<file path="config.mk">
export PLATFORM = ihp-sg13g2
export DESIGN_NAME = pe_matmul_sequencer
export DESIGN_NICKNAME = d
export VERILOG_FILES = /design/src/rtl/pe_matmul_sequencer.sv
export SDC_FILE = /design/constraint.sdc
export NUM_CORES = 1
export LEC_CHECK = 0
export ABC_AREA = 1
export BUFFER_PORTS_ARGS = -buffer_cell sg13g2_buf_2
export CAP_MARGIN = 20
export CORE_ASPECT_RATIO = 2
export CORE_UTILIZATION = 34
export DETAILED_ROUTE_END_ITERATION = 12
export PLACE_DENSITY = 0.53
export RECOVER_POWER = 100
export SLEW_MARGIN = 20
export SYNTH_ARGS = -nofsm -noshare
export SYNTH_HDL_FRONTEND = slang
export SYNTH_SLANG_ARGS = --single-unit
</file>
<file path="constraint.sdc">
create_clock -name clk -period 4 [get_ports clk]
set_input_delay 0.8 -clock clk [delete_from_list [all_inputs] [get_ports clk]]
set_output_delay 0.8 -clock clk [all_outputs]
set_load 0.01 [all_outputs]
</file>
<file path="src/rtl/pe_matmul_sequencer.sv">
// Address sequencer for a processing element computing C = A x B over row-major matrices.
// Emits k operand address pairs per output element, flags the last one with vec_fin, then pulses done.
module pe_matmul_sequencer #(
  parameter int ADDR_W = 32,
  parameter int DIM_W  = 8
) (
  input  logic              clk,
  input  logic              rst_n,
  input  logic              start,
  input  logic [DIM_W-1:0]  m,
  input  logic [DIM_W-1:0]  k,
  input  logic [DIM_W-1:0]  n,
  input  logic [ADDR_W-1:0] a_base,
  input  logic [ADDR_W-1:0] b_base,
  input  logic [ADDR_W-1:0] c_base,
  input  logic              step_fin,
  output logic              active,
  output logic              vec_fin,
  output logic [ADDR_W-1:0] left_addr,
  output logic [ADDR_W-1:0] right_addr,
  output logic [ADDR_W-1:0] result_addr,
  output logic              busy,
  output logic              done
);

  typedef enum logic [1:0] {
    ST_IDLE = 2'd0,
    ST_RUN  = 2'd1,
    ST_DONE = 2'd2
  } state_t;

  localparam logic [DIM_W-1:0]  DIM_ZERO = {DIM_W{1'b0}};
  localparam logic [DIM_W-1:0]  DIM_ONE  = {{(DIM_W-1){1'b0}}, 1'b1};
  localparam logic [ADDR_W-1:0] ADDR_ONE = {{(ADDR_W-1){1'b0}}, 1'b1};

  state_t             state_r, state_s;
  logic [DIM_W-1:0]   m_last_r, m_last_s, k_last_r, k_last_s, n_last_r, n_last_s;
  logic [DIM_W-1:0]   i_r, i_s, j_r, j_s, p_r, p_s;
  logic [ADDR_W-1:0]  k_ext_r, k_ext_s, n_ext_r, n_ext_s;
  logic [ADDR_W-1:0]  row_a_r, row_a_s, b_base_r, b_base_s, col_b_r, col_b_s;
  logic [ADDR_W-1:0]  left_r, left_s, right_r, right_s, result_r, result_s;
  logic               active_r, active_s, vec_fin_r, vec_fin_s, busy_r, busy_s, done_r, done_s;

  // Incremental address steps; row_a_r tracks a_base + i*k, col_b_r tracks b_base + j.
  logic [DIM_W-1:0]   p_inc_s;
  logic [ADDR_W-1:0]  left_inc_s, right_step_s, col_next_s, row_next_s, result_inc_s;

  assign p_inc_s      = p_r + DIM_ONE;
  assign left_inc_s   = left_r + ADDR_ONE;
  assign right_step_s = right_r + n_ext_r;
  assign col_next_s   = col_b_r + ADDR_ONE;
  assign row_next_s   = row_a_r + k_ext_r;
  assign result_inc_s = result_r + ADDR_ONE;

  assign active      = active_r;
  assign vec_fin     = vec_fin_r;
  assign busy        = busy_r;
  assign done        = done_r;
  assign left_addr   = left_r;
  assign right_addr  = right_r;
  assign result_addr = result_r;

  // Next-state and next-output logic for the walk over (i, j, p).
  always_comb begin
    state_s   = state_r;
    m_last_s  = m_last_r;
    k_last_s  = k_last_r;
    n_last_s  = n_last_r;
    i_s       = i_r;
    j_s       = j_r;
    p_s       = p_r;
    k_ext_s   = k_ext_r;
    n_ext_s   = n_ext_r;
    row_a_s   = row_a_r;
    b_base_s  = b_base_r;
    col_b_s   = col_b_r;
    left_s    = left_r;
    right_s   = right_r;
    result_s  = result_r;
    active_s  = active_r;
    vec_fin_s = vec_fin_r;
    busy_s    = busy_r;
    done_s    = done_r;
    case (state_r)
      ST_IDLE: begin
        done_s = 1'b0;
        if (start) begin
          m_last_s = m - DIM_ONE;
          k_last_s = k - DIM_ONE;
          n_last_s = n - DIM_ONE;
          k_ext_s  = {{(ADDR_W-DIM_W){1'b0}}, k};
          n_ext_s  = {{(ADDR_W-DIM_W){1'b0}}, n};
          i_s      = DIM_ZERO;
          j_s      = DIM_ZERO;
          p_s      = DIM_ZERO;
          row_a_s  = a_base;
          b_base_s = b_base;
          col_b_s  = b_base;
          left_s   = a_base;
          right_s  = b_base;
          result_s = c_base;
          if ((m == DIM_ZERO) || (k == DIM_ZERO) || (n == DIM_ZERO)) begin
            state_s = ST_DONE;
            done_s  = 1'b1;
          end else begin
            state_s   = ST_RUN;
            active_s  = 1'b1;
            busy_s    = 1'b1;
            vec_fin_s = (k == DIM_ONE);
          end
        end else begin
          state_s = ST_IDLE;
        end
      end
      ST_RUN: begin
        if (step_fin) begin
          if (p_r != k_last_r) begin
            p_s       = p_inc_s;
            left_s    = left_inc_s;
            right_s   = right_step_s;
            vec_fin_s = (p_inc_s == k_last_r);
          end else if (j_r != n_last_r) begin
            p_s       = DIM_ZERO;
            j_s       = j_r + DIM_ONE;
            col_b_s   = col_next_s;
            left_s    = row_a_r;
            right_s   = col_next_s;
            result_s  = result_inc_s;
            vec_fin_s = (k_last_r == DIM_ZERO);
          end else if (i_r != m_last_r) begin
            p_s       = DIM_ZERO;
            j_s       = DIM_ZERO;
            i_s       = i_r + DIM_ONE;
            row_a_s   = row_next_s;
            col_b_s   = b_base_r;
            left_s    = row_next_s;
            right_s   = b_base_r;
            result_s  = result_inc_s;
            vec_fin_s = (k_last_r == DIM_ZERO);
          end else begin
            state_s   = ST_DONE;
            active_s  = 1'b0;
            busy_s    = 1'b0;
            vec_fin_s = 1'b0;
            done_s    = 1'b1;
          end
        end else begin
          state_s = ST_RUN;
        end
      end
      ST_DONE: begin
        state_s = ST_IDLE;
        done_s  = 1'b0;
      end
      default: begin
        state_s   = ST_IDLE;
        active_s  = 1'b0;
        busy_s    = 1'b0;
        vec_fin_s = 1'b0;
        done_s    = 1'b0;
      end
    endcase
  end

  // State, counters and registered outputs.
  always_ff @(posedge clk or negedge rst_n) begin
    if (!rst_n) begin
      state_r   <= ST_IDLE;
      m_last_r  <= {DIM_W{1'b0}};
      k_last_r  <= {DIM_W{1'b0}};
      n_last_r  <= {DIM_W{1'b0}};
      i_r       <= {DIM_W{1'b0}};
      j_r       <= {DIM_W{1'b0}};
      p_r       <= {DIM_W{1'b0}};
      k_ext_r   <= {ADDR_W{1'b0}};
      n_ext_r   <= {ADDR_W{1'b0}};
      row_a_r   <= {ADDR_W{1'b0}};
      b_base_r  <= {ADDR_W{1'b0}};
      col_b_r   <= {ADDR_W{1'b0}};
      left_r    <= {ADDR_W{1'b0}};
      right_r   <= {ADDR_W{1'b0}};
      result_r  <= {ADDR_W{1'b0}};
      active_r  <= 1'b0;
      vec_fin_r <= 1'b0;
      busy_r    <= 1'b0;
      done_r    <= 1'b0;
    end else begin
      state_r   <= state_s;
      m_last_r  <= m_last_s;
      k_last_r  <= k_last_s;
      n_last_r  <= n_last_s;
      i_r       <= i_s;
      j_r       <= j_s;
      p_r       <= p_s;
      k_ext_r   <= k_ext_s;
      n_ext_r   <= n_ext_s;
      row_a_r   <= row_a_s;
      b_base_r  <= b_base_s;
      col_b_r   <= col_b_s;
      left_r    <= left_s;
      right_r   <= right_s;
      result_r  <= result_s;
      active_r  <= active_s;
      vec_fin_r <= vec_fin_s;
      busy_r    <= busy_s;
      done_r    <= done_s;
    end
  end

endmodule

</file>
## Word level (Yosys, flattened, before mapping)

Index checks and enable logic that the tools add are counted.

| storage, ports and cells | value |
|---|---|
| flip-flop bits (word level) | 261 |

| operators by class | value |
|---|---|
| bitwise gates (word level) | 1 |
| multiplexer cells | 68 |
| add/subtract/negate cells | 11 |
| reduce and logical (&&, ||, !) cells | 16 |
| eq/ne operators | 19 |

Operator list:

| operator | count |
|---|---|
| 2-to-1 mux 32 bit | 20 |
| case mux 32 bit (2 select lines) | 5 |
| adder 32 x 1 -> 32 bit, second input constant | 3 |
| 2-to-1 mux 8 bit | 12 |
| adder 32 x 8 -> 32 bit | 2 |
| case mux 8 bit (2 select lines) | 3 |
| zero test 8 bit | 4 |
| adder 8 x 1 -> 8 bit, second input constant | 3 |
| != test 8 bit | 3 |
| subtractor 8 x 1 -> 8 bit, second input constant | 3 |
| 2-to-1 mux 1 bit | 18 |
| != test 2 bit, second input constant | 7 |
| 2-to-1 mux 2 bit | 6 |
| != test 3 bit, second input constant | 4 |
| AND reduction 4 bit | 3 |
| equality test 8 x 1 -> 1 bit, second input constant | 1 |
| equality test 8 bit | 1 |
| AND reduction 7 bit | 1 |
| case mux 1 bit (3 select lines) | 2 |
| AND reduction 6 bit | 1 |
| AND reduction 5 bit | 1 |
| != test 4 bit, second input constant | 1 |
| case mux 2 bit (2 select lines) | 1 |
| AND reduction 3 bit | 1 |
| other kinds (8) | 9 |

## Logic depth before layout (Yosys ltp)

Gate-level depths: netlist of run 1.

| logic depth | value |
|---|---|
| depth after elaboration | 6 |
| depth in mapped cells | 30 |
| gate-level depth less buffers | 29 |

## Worst setup path before layout of run 1

Ideal clock, no wire load.

| timing path | value |
|---|---|
| path kind | register to register |
| from | register result_r[0], in the netlist result_addr[0] |
| to | register result_r[31], in the netlist result_addr[31] |
| arrival time | 2.429 ns |
| path buffers | 1 |
| required time | 3.881 ns |
| setup slack | 1.452 ns |
| cell stages (with the launch flop) | 31 |
| period minus slack after synthesis | 2.548 ns |
| cell sequence | dfrbpq_1 -> nand2_1 -> nor2_2 -> nand2_2 -> nor2_2 -> nand2_1 -> nor2_2 -> nand2_2 -> nor2_2 -> nand2_1 -> nor2_2 -> nand2_2 -> nor2_2 -> nand2_2 -> nor2_2 -> nand2_2 -> nor2_2 -> nand2_1 -> nor2_2 -> nand2_2 -> nor2_2 -> nand2_2 -> nor3_2 -> nand4_1 -> buf_4 -> nor3_2 -> nand3_1 -> nand2_1 -> nand3_1 -> nand2b_2 -> nand2_1 |

| between the ends | value |
|---|---|
| longest elaborated chain between the ends | 6 |

Ends and longest elaborated chain:

| what | line | RTL |
|---|---|---|
| from (decl) | 41 | `logic [ADDR_W-1:0] left_r, left_s, right_r, right_s, result_r, result_s;` |
| from (signal assigned) | 182 | `result_r <= {ADDR_W{1'b0}};` |
| from (signal assigned) | 202 | `result_r <= result_s;` |
| adder 32 x 1 -> 32 bit (*) | 53 | `assign result_inc_s = result_r + ADDR_ONE;` |
| 2-to-1 mux 32 bit | 130 | `end else if (i_r != m_last_r) begin` |
| 2-to-1 mux 32 bit (*) | 122 | `end else if (j_r != n_last_r) begin` |
| 2-to-1 mux 32 bit (*) | 117 | `if (p_r != k_last_r) begin` |
| 2-to-1 mux 32 bit (*) | 116 | `if (step_fin) begin` |
| case mux 32 bit (2 select lines) (*) | 84 | `case (state_r)` |

Every way passes the cells marked *; elsewhere a longest branch is shown, timed or not. The select of a mux whose other input is x is not followed.
A chain may end at the register's enable or synchronous reset.

## Worst setup path after layout of run 1

| timing path | value |
|---|---|
| from | register col_b_r[0] |
| to | register right_r[30], in the netlist right_addr[30] |

| between the ends | value |
|---|---|
| longest elaborated chain between the ends | 5 |

Ends and longest elaborated chain:

| what | line | RTL |
|---|---|---|
| from (decl) | 40 | `logic [ADDR_W-1:0] row_a_r, row_a_s, b_base_r, b_base_s, col_b_r, col_b_s;` |
| from (signal assigned) | 179 | `col_b_r <= {ADDR_W{1'b0}};` |
| from (signal assigned) | 199 | `col_b_r <= col_b_s;` |
| adder 32 x 1 -> 32 bit | 51 | `assign col_next_s = col_b_r + ADDR_ONE;` |
| 2-to-1 mux 32 bit | 122 |  |
| 2-to-1 mux 32 bit | 117 |  |
| 2-to-1 mux 32 bit | 116 |  |
| case mux 32 bit (2 select lines) | 84 |  |
| to (signal assigned) | 181 | `right_r <= {ADDR_W{1'b0}};` |
| to (signal assigned) | 201 | `right_r <= right_s;` |
| to (decl) | 41 |  |

No other way between the ends. The select of a mux whose other input is x is not followed.

==> impl_metrics.py, run 1 <==
metrics = {
    "grt": {
        "grt_use_total_pct": 8.912,
        "grt_pass1_vias": 14920,
        "grt_overflow": 0,
        "grt_pass1_wl_um": 110000,
        "grt_antenna_before_repair": 0,
        "grt_max_degree": 9,
    },
    "logic_synthesis": {
        "yosysSeqAreaShare_pct": 44.35,
        "synth.area.top_cells": "dfrbpq_1, nand2_1, o21ai_1",
        "ys.flop_type": "dfrbpq_1",
        "synth_nets": 2199,
        "avgSynthCellArea_sq_um": 13.89,
        "syn_area_sq_um": 28830,
        "netlist_instances": 2075,
        "synth_warnings": 1,
        "synth_top_cell_area_share_pct": 44.35,
        "yosysUniqueCellTypes": 36,
        "synth_top_area_cell": "dfrbpq_1",
        "synth_seq_cells": 261,
    },
    "layout": {
        "nNetsFinal": 2509,
        "fin_cells": 2391,
        "drive_gt1_share_pct": 9.076,
        "diodes": 0,
        "fill_cells": 5463,
        "area_growth_pct": 14.07,
    },
    "floorplanning": {
        "io_pins": 224,
        "start_util_pct": 34.38,
        "taps": 0,
        "coreArea_sq_um": 83870,
        "die_h_um": 446.8,
        "die_area_sq_um": 107600,
        "fp.dieW_um": 240.9,
        "rows": 108,
    },
    "route": {
        "routed_via_density": 6.281,
        "wl_metal2_um": 41520,
        "first_iter_violations": 861,
        "num_vias": 15020,
        "top_layer_used": "Metal5",
        "wl_metal4_um": 2835,
        "wl_per_cell_um": 30.75,
        "first_pass_iters": 4,
        "wl_metal3_um": 29130,
        "ant_nets": 0,
        "finalWirelength_um": 73520,
        "drc": 0,
    },
    "cts": {
        "clock_sinks": 261,
        "clk_pin_slew_ns": 0.03,
        "cts_tree": "built",
        "cts_hold_buf": 0,
        "ctsResizeCount": 0,
        "clk_latency_ns": 0.27,
        "numCtsBuffers": 42,
        "clockRootBuffer": "buf_16",
        "htree_num_levels": 3,
        "postCtsSetupBuffers": 0,
        "cts_buffer_depth": 3,
    },
    "power_and_ir_drop": {
        "p_leak_nw": 3331,
        "finalPower_mw": 12.75,
        "powerDensity_nw_per_um2": 387.8,
        "peakVddDrop_uv": 10660,
    },
    "critical_path": {
        "cp-end-kind": "flop",
        "worstPathArrival_ns": 3.58,
        "startpoint_type": "flop",
        "endpoint": "right_addr[30]",
        "startpoint": "col_b_r[0]",
        "critical_path.max_fanout": 5,
        "required_ns": 4.15,
        "r2r-end": "right_addr[30]",
        "r2r_slack_ns": 0.58,
        "ff2ff_path_depth": 17,
        "rr_startpoint": "col_b_r[0]",
        "crit_type": "flop to flop",
    },
    "worst_hold_path": {
        "hold_class": "flop to flop",
        "hold_depth": 2,
    },
    "placement": {
        "gp_congestion": 0.5254,
        "dp.cells": 2341,
        "place_ws_ns": 0.6460,
        "port_buffers": 223,
        "place_hpwl_um": 59570,
    },
    "sta": {
        "hold_violations": 0,
        "timing.final.max_slew_violations": 0,
        "fmax_ghz": 0.2923,
        "finClkSkew_ns": 0.006369,
        "setup_ws_ns": 0.5783,
        "finalSetupViolCount": 0,
        "setup_tns_ns": 0,
        "relSlewSlack_pct": 77.01,
        "worst_slew_pin_slew_ns": 0.5763,
        "period_minus_slack_ns": 3.422,
        "rsz0062_at_grt": "no",
        "whs_ns": 0.2909,
        "fin_crit_sh_pct": 85.54,
        "drv_fanout": 0,
    },
    "flow_run": {
        "maxCapViolCount": 0,
    },
    "run_status": {
        "outcome": "finished clean",
    },
}
-- state kept, by name (all words and copies together) (netlist names), 32 cells and up --
signal / flops
row_a_r: 32
right_addr: 32
result_addr: 32
left_addr: 32
b_base_r: 32
col_b_r: 32
-- through the flow --
step                      util (%)  cell area (sq um)
final                        39.21              32890
after global routing         39.21              32890
after CTS                    39.52              33150
after detailed placement     36.84              30900
after global placement       36.84              30900
after floorplan                  -              28830
-- layer usage --
layer / GRT usage [%] / vias up
Metal1: - / 7671
Metal2: 23.93 / 6940
Metal3: 12.50 / 405
Metal4: 0.3418 / 2
Metal5: 0 / -
-- placed cells by master (no fill, tap or decap), drive strengths merged --
cell      n
xor2     34
a21oi   226
and4      1
nor3     68
nand3    57
and3      3
mux2     19
o21ai   230
xnor2    65
or2       1
buf     461
nor4     12
nand2   309
inv     252
a221oi    9
dfrbpq  261
nor2b    36
and2     13
nand3b    7
a21o     35
nor2    183
a22oi    62
nand4    23
or3       1
nand2b   23
-- cells by family (layout without fill, tap and decap cells) --
kind of cell / count (synthesis) / after routing / synth area share [%]
buffers and inverters: 397 / 713 / 9.384
multiplexers: 19 / 19 / 1.196
flip-flops: 261 / 261 / 44.35
AND/OR/NAND/NOR: 737 / 737 / 21.37
XOR/XNOR: 99 / 99 / 4.985
AO/OA/AOI/OAI: 562 / 562 / 18.72
-- Yosys cell counts (6+ instances only) --
| cell | count |
|---|---|
| a21o_1 | 35 |
| nor3_1 | 51 |
| nand2b_1 | 22 |
| nand3b_1 | 7 |
| nand4_1 | 23 |
| mux2_1 | 19 |
| buf_4 | 9 |
| a22oi_1 | 62 |
| inv_2 | 6 |
| xnor2_1 | 65 |
| nand2_1 | 294 |
| nor2b_1 | 35 |
| nor3_2 | 17 |
| a221oi_1 | 9 |
| a21oi_1 | 224 |
| nor2_1 | 164 |
| o21ai_1 | 230 |
| dfrbpq_1 | 261 |
| nand2_2 | 15 |
| nor2_2 | 19 |
| buf_1 | 123 |
| inv_1 | 246 |
| nand3_1 | 57 |
| and2_1 | 13 |
| nor4_1 | 12 |
| xor2_1 | 34 |
-- layout make-up --
| class | count | area, sq um | area share [%] |
|---|---|---|---|
| clock buffer | 50 | 2246 | 6.830 |
| multi-input combinational | 1417 | 13270 | 40.36 |
| sequential | 261 | 12790 | 38.88 |
| timing repair buffer | 411 | 3197 | 9.721 |
| inverter | 252 | 1383 | 4.204 |
-- worst min-delay path by stage --
stage                      startpoint          end  slack (ns)
after floorplan           row_a_r[12]  row_a_r[12]        0.27
after global placement    row_a_r[17]  row_a_r[17]        0.28
after detailed placement  row_a_r[17]  row_a_r[17]        0.28
after CTS                 row_a_r[17]  row_a_r[17]        0.29
after global routing      row_a_r[17]  row_a_r[17]        0.30
final                     row_a_r[17]  row_a_r[17]        0.29
-- critical path: stages, from the launching register on --
cell and delay [ns]:
dfrbpq_1 0.22, nand2_1 0.12, nor3_2 0.15, nand4_1 0.25, nor3_1 0.29, nand4_1 0.28
nor3_2 0.18, nand4_1 0.20, nor3_2 0.16, nand4_1 0.28, nor3_2 0.22, nand4_1 0.30
nor3_2 0.21, xnor2_1 0.13, nand2_1 0.09, nand3_1 0.06, nand3_1 0.08, nor2b_1 0.09
-- power by group --
group          internal, mW  switching, mW  total, mW
registers              5.19          0.642       5.83
logic                  1.57           2.67       4.24
clock network          1.80          0.878       2.68
total                  8.56           4.19       12.8
No activity file was read; power rests on OpenSTA's default activity.
==> inputs of run 2 (changes only) <==
- CORE_MARGIN: not set -> 18
- REMOVE_ABC_BUFFERS: not set -> 1
==> run 2 against run 1 <==
- die area rose by 0.64%
- maximum frequency fell by 2.3%
- flip-flop and latch count did not move
- power fell by 0.49%
- highest routed layer unchanged
- clock-buffer cell count did not move
- design area barely moved
- clock power barely moved
- largest cell class unchanged
- global-route usage fell by 0.37 points
- cell count barely moved
- critical path depth rose by 7
==> impl_metrics.py, run 2 (same netlist as run 1, synthesis figures left out) <==
metrics = {
    "run_status": {
        "outcome": "finished clean",
    },
    "cts": {
        "htree_num_levels": 3,
        "clockRootBuffer": "buf_16",
        "clock_sinks": 261,
        "clk_pin_slew_ns": 0.03,
        "numCtsBuffers": 42,
        "ctsResizeCount": 0,
        "cts_buffer_depth": 3,
        "postCtsSetupBuffers": 0,
        "cts_hold_buf": 0,
        "cts_tree": "built",
        "clk_latency_ns": 0.27,
    },
    "critical_path": {
        "max_stage_delay_ns": 0.42,
        "critical_path.most_common_cell": "nand2_1",
        "endpoint": "right_addr[29]",
        "crit_type": "flop to flop",
        "cp-end-kind": "flop",
        "ff2ff_path_depth": 24,
        "crit_chain": "nand2_1, o21ai_1, nand2_1, nand3_1, nand2_1, nand2_1, nand3_1, nand2_1, nand2_1, nand2_1, nand2_1, nand2_1, nand4_1, nor3_1, nand3_1, nor3_1, nand3_1, nor3_2, nand3_1, nand2_1, nand2_1, nand2_1, nand2_1, a21oi_1",
        "critical_path.max_fanout": 6,
        "startpoint": "right_addr[0]",
        "r2r_slack_ns": 0.50,
        "slowest_stage": "nor3_1",
        "rr_startpoint": "right_addr[0]",
        "startpoint_type": "flop",
        "required_ns": 4.15,
        "r2r-end": "right_addr[29]",
        "worstPathArrival_ns": 3.65,
    },
    "sta": {
        "finClkSkew_ns": 0.005724,
        "drv_fanout": 0,
        "finalSetupViolCount": 0,
        "worst_slew_pin_slew_ns": 0.4489,
        "fmax_ghz": 0.2856,
        "timing.final.max_slew_violations": 0,
        "period_minus_slack_ns": 3.501,
        "hold_violations": 0,
        "fin_crit_sh_pct": 87.53,
        "rsz0062_at_grt": "no",
        "relSlewSlack_pct": 82.10,
    },
    "layout": {
        "fin_cells": 2392,
        "area_growth_pct": 14.13,
        "layout_common_cells": "nand2_1, buf_1, dfrbpq_1, inv_1, o21ai_1",
        "final_common_cell": "nand2_1",
        "nNetsFinal": 2510,
        "diodes": 0,
        "drive_gt1_share_pct": 9.281,
    },
    "floorplanning": {
        "fp.dieW_um": 241.9,
        "die_area_sq_um": 108300,
        "rows": 108,
        "io_pins": 224,
        "coreArea_sq_um": 83870,
        "start_util_pct": 34.38,
        "taps": 0,
        "die_h_um": 447.8,
    },
    "power_and_ir_drop": {
        "clkPwrFrac_pct": 21.2,
        "finalPower_mw": 12.69,
        "peakVddDrop_uv": 6470,
        "powerDensity_nw_per_um2": 385.7,
        "p_sw_share_pct": 32.57,
        "p_seq_share_pct": 45.7,
        "p_leak_nw": 3322,
        "p_sw_mw": 4.134,
        "combPwrFrac_pct": 33.1,
        "internal_power_mw": 8.554,
    },
    "placement": {
        "dp.cells": 2342,
        "port_buffers": 223,
        "place_hpwl_um": 57020,
        "gp_congestion": 0.5225,
    },
    "route": {
        "routed_via_density": 6.227,
        "finalWirelength_um": 71200,
        "first_iter_violations": 884,
        "first_pass_iters": 5,
        "wl_per_cell_um": 29.77,
        "drc": 0,
        "num_vias": 14890,
        "ant_nets": 0,
    },
    "grt": {
        "grt_use_total_pct": 8.543,
        "grt_pass1_wl_um": 106500,
        "grt_pass1_vias": 14670,
        "grt_overflow": 0,
        "grt_max_degree": 9,
        "grt_antenna_before_repair": 0,
    },
    "flow_run": {
        "maxCapViolCount": 0,
    },
    "worst_hold_path": {
        "hp-start": "row_a_r[12]",
        "hold_class": "flop to flop",
    },
}
[run 2: cell types whose count changed in the layout (fill, tap and decap cells not counted), sizes merged]
cell,previous run,this run
buf,461,462
[run 2: cell type report]
type / instances / area [sq um]
fillers: 5485 / 50960
flip-flops and latches: 261 / 12790
multi-input cells: 1417 / 13280
inverters: 252 / 1383
clock buffers: 50 / 2246
repair buffers: 412 / 3208
[run 2: per-layer routing]
layer / wire [um] / share of wire, % / GRT usage [%] / vias up
Metal2: 39440 / 55 / 22.64 / 6891
Metal4: 2031 / 2.9 / 0.03946 / 2
Metal3: 29720 / 42 / 12.47 / 319
Metal5: 4 / 0.0056 / 0 / -
Metal1: - / - / - / 7682
[run 2: metrics by stage]
step | setup TNS (ns) | hold slack [ns] | util, % | area (sq um) | setup slack, ns
final | 0 | 0.3024 | 39.23 | 32900 | 0.4987
after global routing | 0 | 0.3164 | 39.23 | 32900 | 0.1096
after CTS | 0 | 0.3052 | 39.53 | 33150 | 0.6079
after detailed placement | 0 | 0.2929 | 36.85 | 30910 | 0.6282
after global placement | 0 | 0.2822 | 36.85 | 30910 | 0.7256
after floorplan | -737.30 | 0.2678 | - | 27510 | -5.793
[run 2: worst max-delay path: cells and delay by family, from the launching register on]
family          cells  cell delay, ns
simple gates       22            2.96
flops               1            0.21
compound gates      2            0.21
[run 2: worst min path at each step]
stage                  end  slack (ns)  depth (start not counted)
3_5_place_dp   row_a_r[12]        0.29                          2
3_3_place_gp   row_a_r[17]        0.28                          2
6_report       row_a_r[12]        0.30                          2
2_1_floorplan  row_a_r[12]        0.27                          2
4_1_cts            vec_fin        0.31                          2
5_1_grt        row_a_r[17]        0.32                          2
[run 2: power groups by stage]
stage          logic, mW  registers (mW)  clock network (mW)
3_5_place_dp        4.33            5.83                   0
3_3_place_gp        4.26            5.81                   0
6_report            4.21            5.80                2.69
4_1_cts             4.35            5.81                2.71
5_1_grt             4.75            5.91                2.81
2_1_floorplan       2.86            5.75                   0
==> inputs of run 3 (changes only) <==
- CORE_MARGIN: 18 -> 20
- MAX_ROUTING_LAYER: not set -> Metal4
==> run 3 against run 2 <==
- cell count is 0.29% lower
- clock skew is 0.0021 ns lower
- core utilization hardly changed
- non-clock buffer count is 7 lower
- highest routed layer is now Metal4
==> impl_metrics.py, run 3 (same netlist as run 1, synthesis figures left out) <==
metrics = {
    "sta": {
        "rsz0062_at_grt": "no",
        "hold_violations": 0,
        "setup_tns_ns": 0,
        "finClkSkew_ns": 0.003590,
        "relSlewSlack_pct": 81.28,
        "timing.final.max_slew_violations": 0,
        "fmax_ghz": 0.2853,
        "worst_slew_pin_slew_ns": 0.4693,
        "finalSetupViolCount": 0,
        "period_minus_slack_ns": 3.505,
        "whs_ns": 0.2917,
        "fin_crit_sh_pct": 87.63,
        "drv_fanout": 0,
    },
    "critical_path": {
        "startpoint_type": "flop",
        "required_ns": 4.15,
        "rr_startpoint": "left_addr[1]",
        "startpoint": "left_addr[1]",
        "worstPathArrival_ns": 3.66,
        "crit_type": "flop to flop",
        "cp-end-kind": "flop",
        "ff2ff_path_depth": 21,
        "critical_path.max_fanout": 5,
    },
    "placement": {
        "gp_congestion": 0.6728,
        "dp.cells": 2335,
        "place_hpwl_um": 57370,
        "port_buffers": 223,
        "placed_area_sq_um": 30860,
    },
    "route": {
        "ant_nets": 0,
        "first_pass_iters": 5,
        "finalWirelength_um": 71160,
        "wl_per_cell_um": 29.83,
        "routed_via_density": 6.187,
        "num_vias": 14760,
        "first_iter_violations": 861,
        "drc": 0,
    },
    "flow_run": {
        "maxCapViolCount": 0,
    },
    "layout": {
        "drive_gt1_share_pct": 9.392,
        "nNetsFinal": 2503,
        "fin_cells": 2385,
        "layout_common_cells": "nand2_1, buf_1, dfrbpq_1, inv_1, o21ai_1",
        "final_cell_area_sq_um": 32860,
        "final_common_cell": "nand2_1",
        "area_growth_pct": 13.99,
        "diodes": 0,
    },
    "floorplanning": {
        "start_util_pct": 34.38,
        "rows": 108,
        "coreArea_sq_um": 83870,
        "io_pins": 224,
        "die_area_sq_um": 111100,
        "fp.dieW_um": 245.9,
        "taps": 0,
        "die_h_um": 451.8,
    },
    "worst_hold_path": {
        "hold_class": "flop to flop",
        "hold_depth": 2,
        "hp-start": "row_a_r[17]",
    },
    "cts": {
        "cts_tree": "built",
        "clock_sinks": 261,
        "postCtsSetupBuffers": 0,
        "numCtsBuffers": 42,
        "ctsResizeCount": 0,
        "cts_buffer_depth": 3,
        "htree_num_levels": 3,
        "cts_hold_buf": 0,
        "clockRootBuffer": "buf_16",
        "clk_pin_slew_ns": 0.03,
        "clk_latency_ns": 0.27,
    },
    "grt": {
        "grt_overflow": 0,
        "grt_max_degree": 9,
        "grt_pass1_wl_um": 108400,
        "grt_pass1_vias": 15020,
        "grt_use_total_pct": 11.70,
        "grt_antenna_before_repair": 0,
    },
    "power_and_ir_drop": {
        "finalPower_mw": 12.66,
        "powerDensity_nw_per_um2": 385.2,
        "p_leak_nw": 3322,
        "peakVddDrop_uv": 14440,
    },
    "run_status": {
        "outcome": "finished clean",
    },
}
[run 3: changes by cell type in the layout (fill, tap and decap cells not counted), sizes merged]
cell and change:
buf -7
[run 3: critical path, stage by stage (launching register included)]
cell and delay, ns:
dfrbpq_1 0.22, nand3_1 0.20, nor2_2 0.13, nand2_2 0.08, nor2_2 0.09, nand2_2 0.07
nor2_2 0.09, nand2_2 0.07, nor2_2 0.12, nand3_1 0.17, nor3_2 0.18, nand4_1 0.36
nor3_1 0.31, nand4_1 0.30, nor3_2 0.17, nand4_1 0.21, nor3_2 0.21, nand3_1 0.14
nor2b_1 0.11, nor2_2 0.07, nor2b_2 0.04, a21oi_2 0.06
[run 3: per-layer routing]
metal	share of wire, %	wire [um]	GRT usage, %
Metal5	0	0	-
Metal4	3.2	2273	0.1572
Metal3	42	29660	12.31
Metal2	55	39220	22.45
[run 3: path summary, 6_finish.rpt]
kind,slack (ns),to
worst max-delay path,0.49,left_addr[31]
worst min-delay path,0.29,row_a_r[17]
worst max register to register,0.49,left_addr[31]
worst min register to register,0.29,row_a_r[17]
max in group asynchronous,2.02,j_r[5]
min in group asynchronous,0.92,left_addr[29]
[run 3: metrics by stage]
stage	worst slack, ns	utilization (%)
2_1_floorplan	-5.793	-
3_3_place_gp	0.6850	36.79
3_5_place_dp	0.5884	36.79
4_1_cts	0.5794	39.47
5_1_grt	0.06337	39.19
6_report	0.4947	39.19
[run 3: cell type report]
cell class | count | area (sq um)
Fill cell | 5477 | 51000
Multi-Input combinational cell | 1417 | 13290
Sequential cell | 261 | 12790
Timing Repair Buffer | 405 | 3157
Clock buffer | 50 | 2246
Inverter | 252 | 1383
[run 3: where the power goes]
group | internal [mW] | switching, mW | total, mW
clock | 1.80 | 0.875 | 2.68
sequential | 5.19 | 0.601 | 5.79
combinational | 1.56 | 2.63 | 4.19
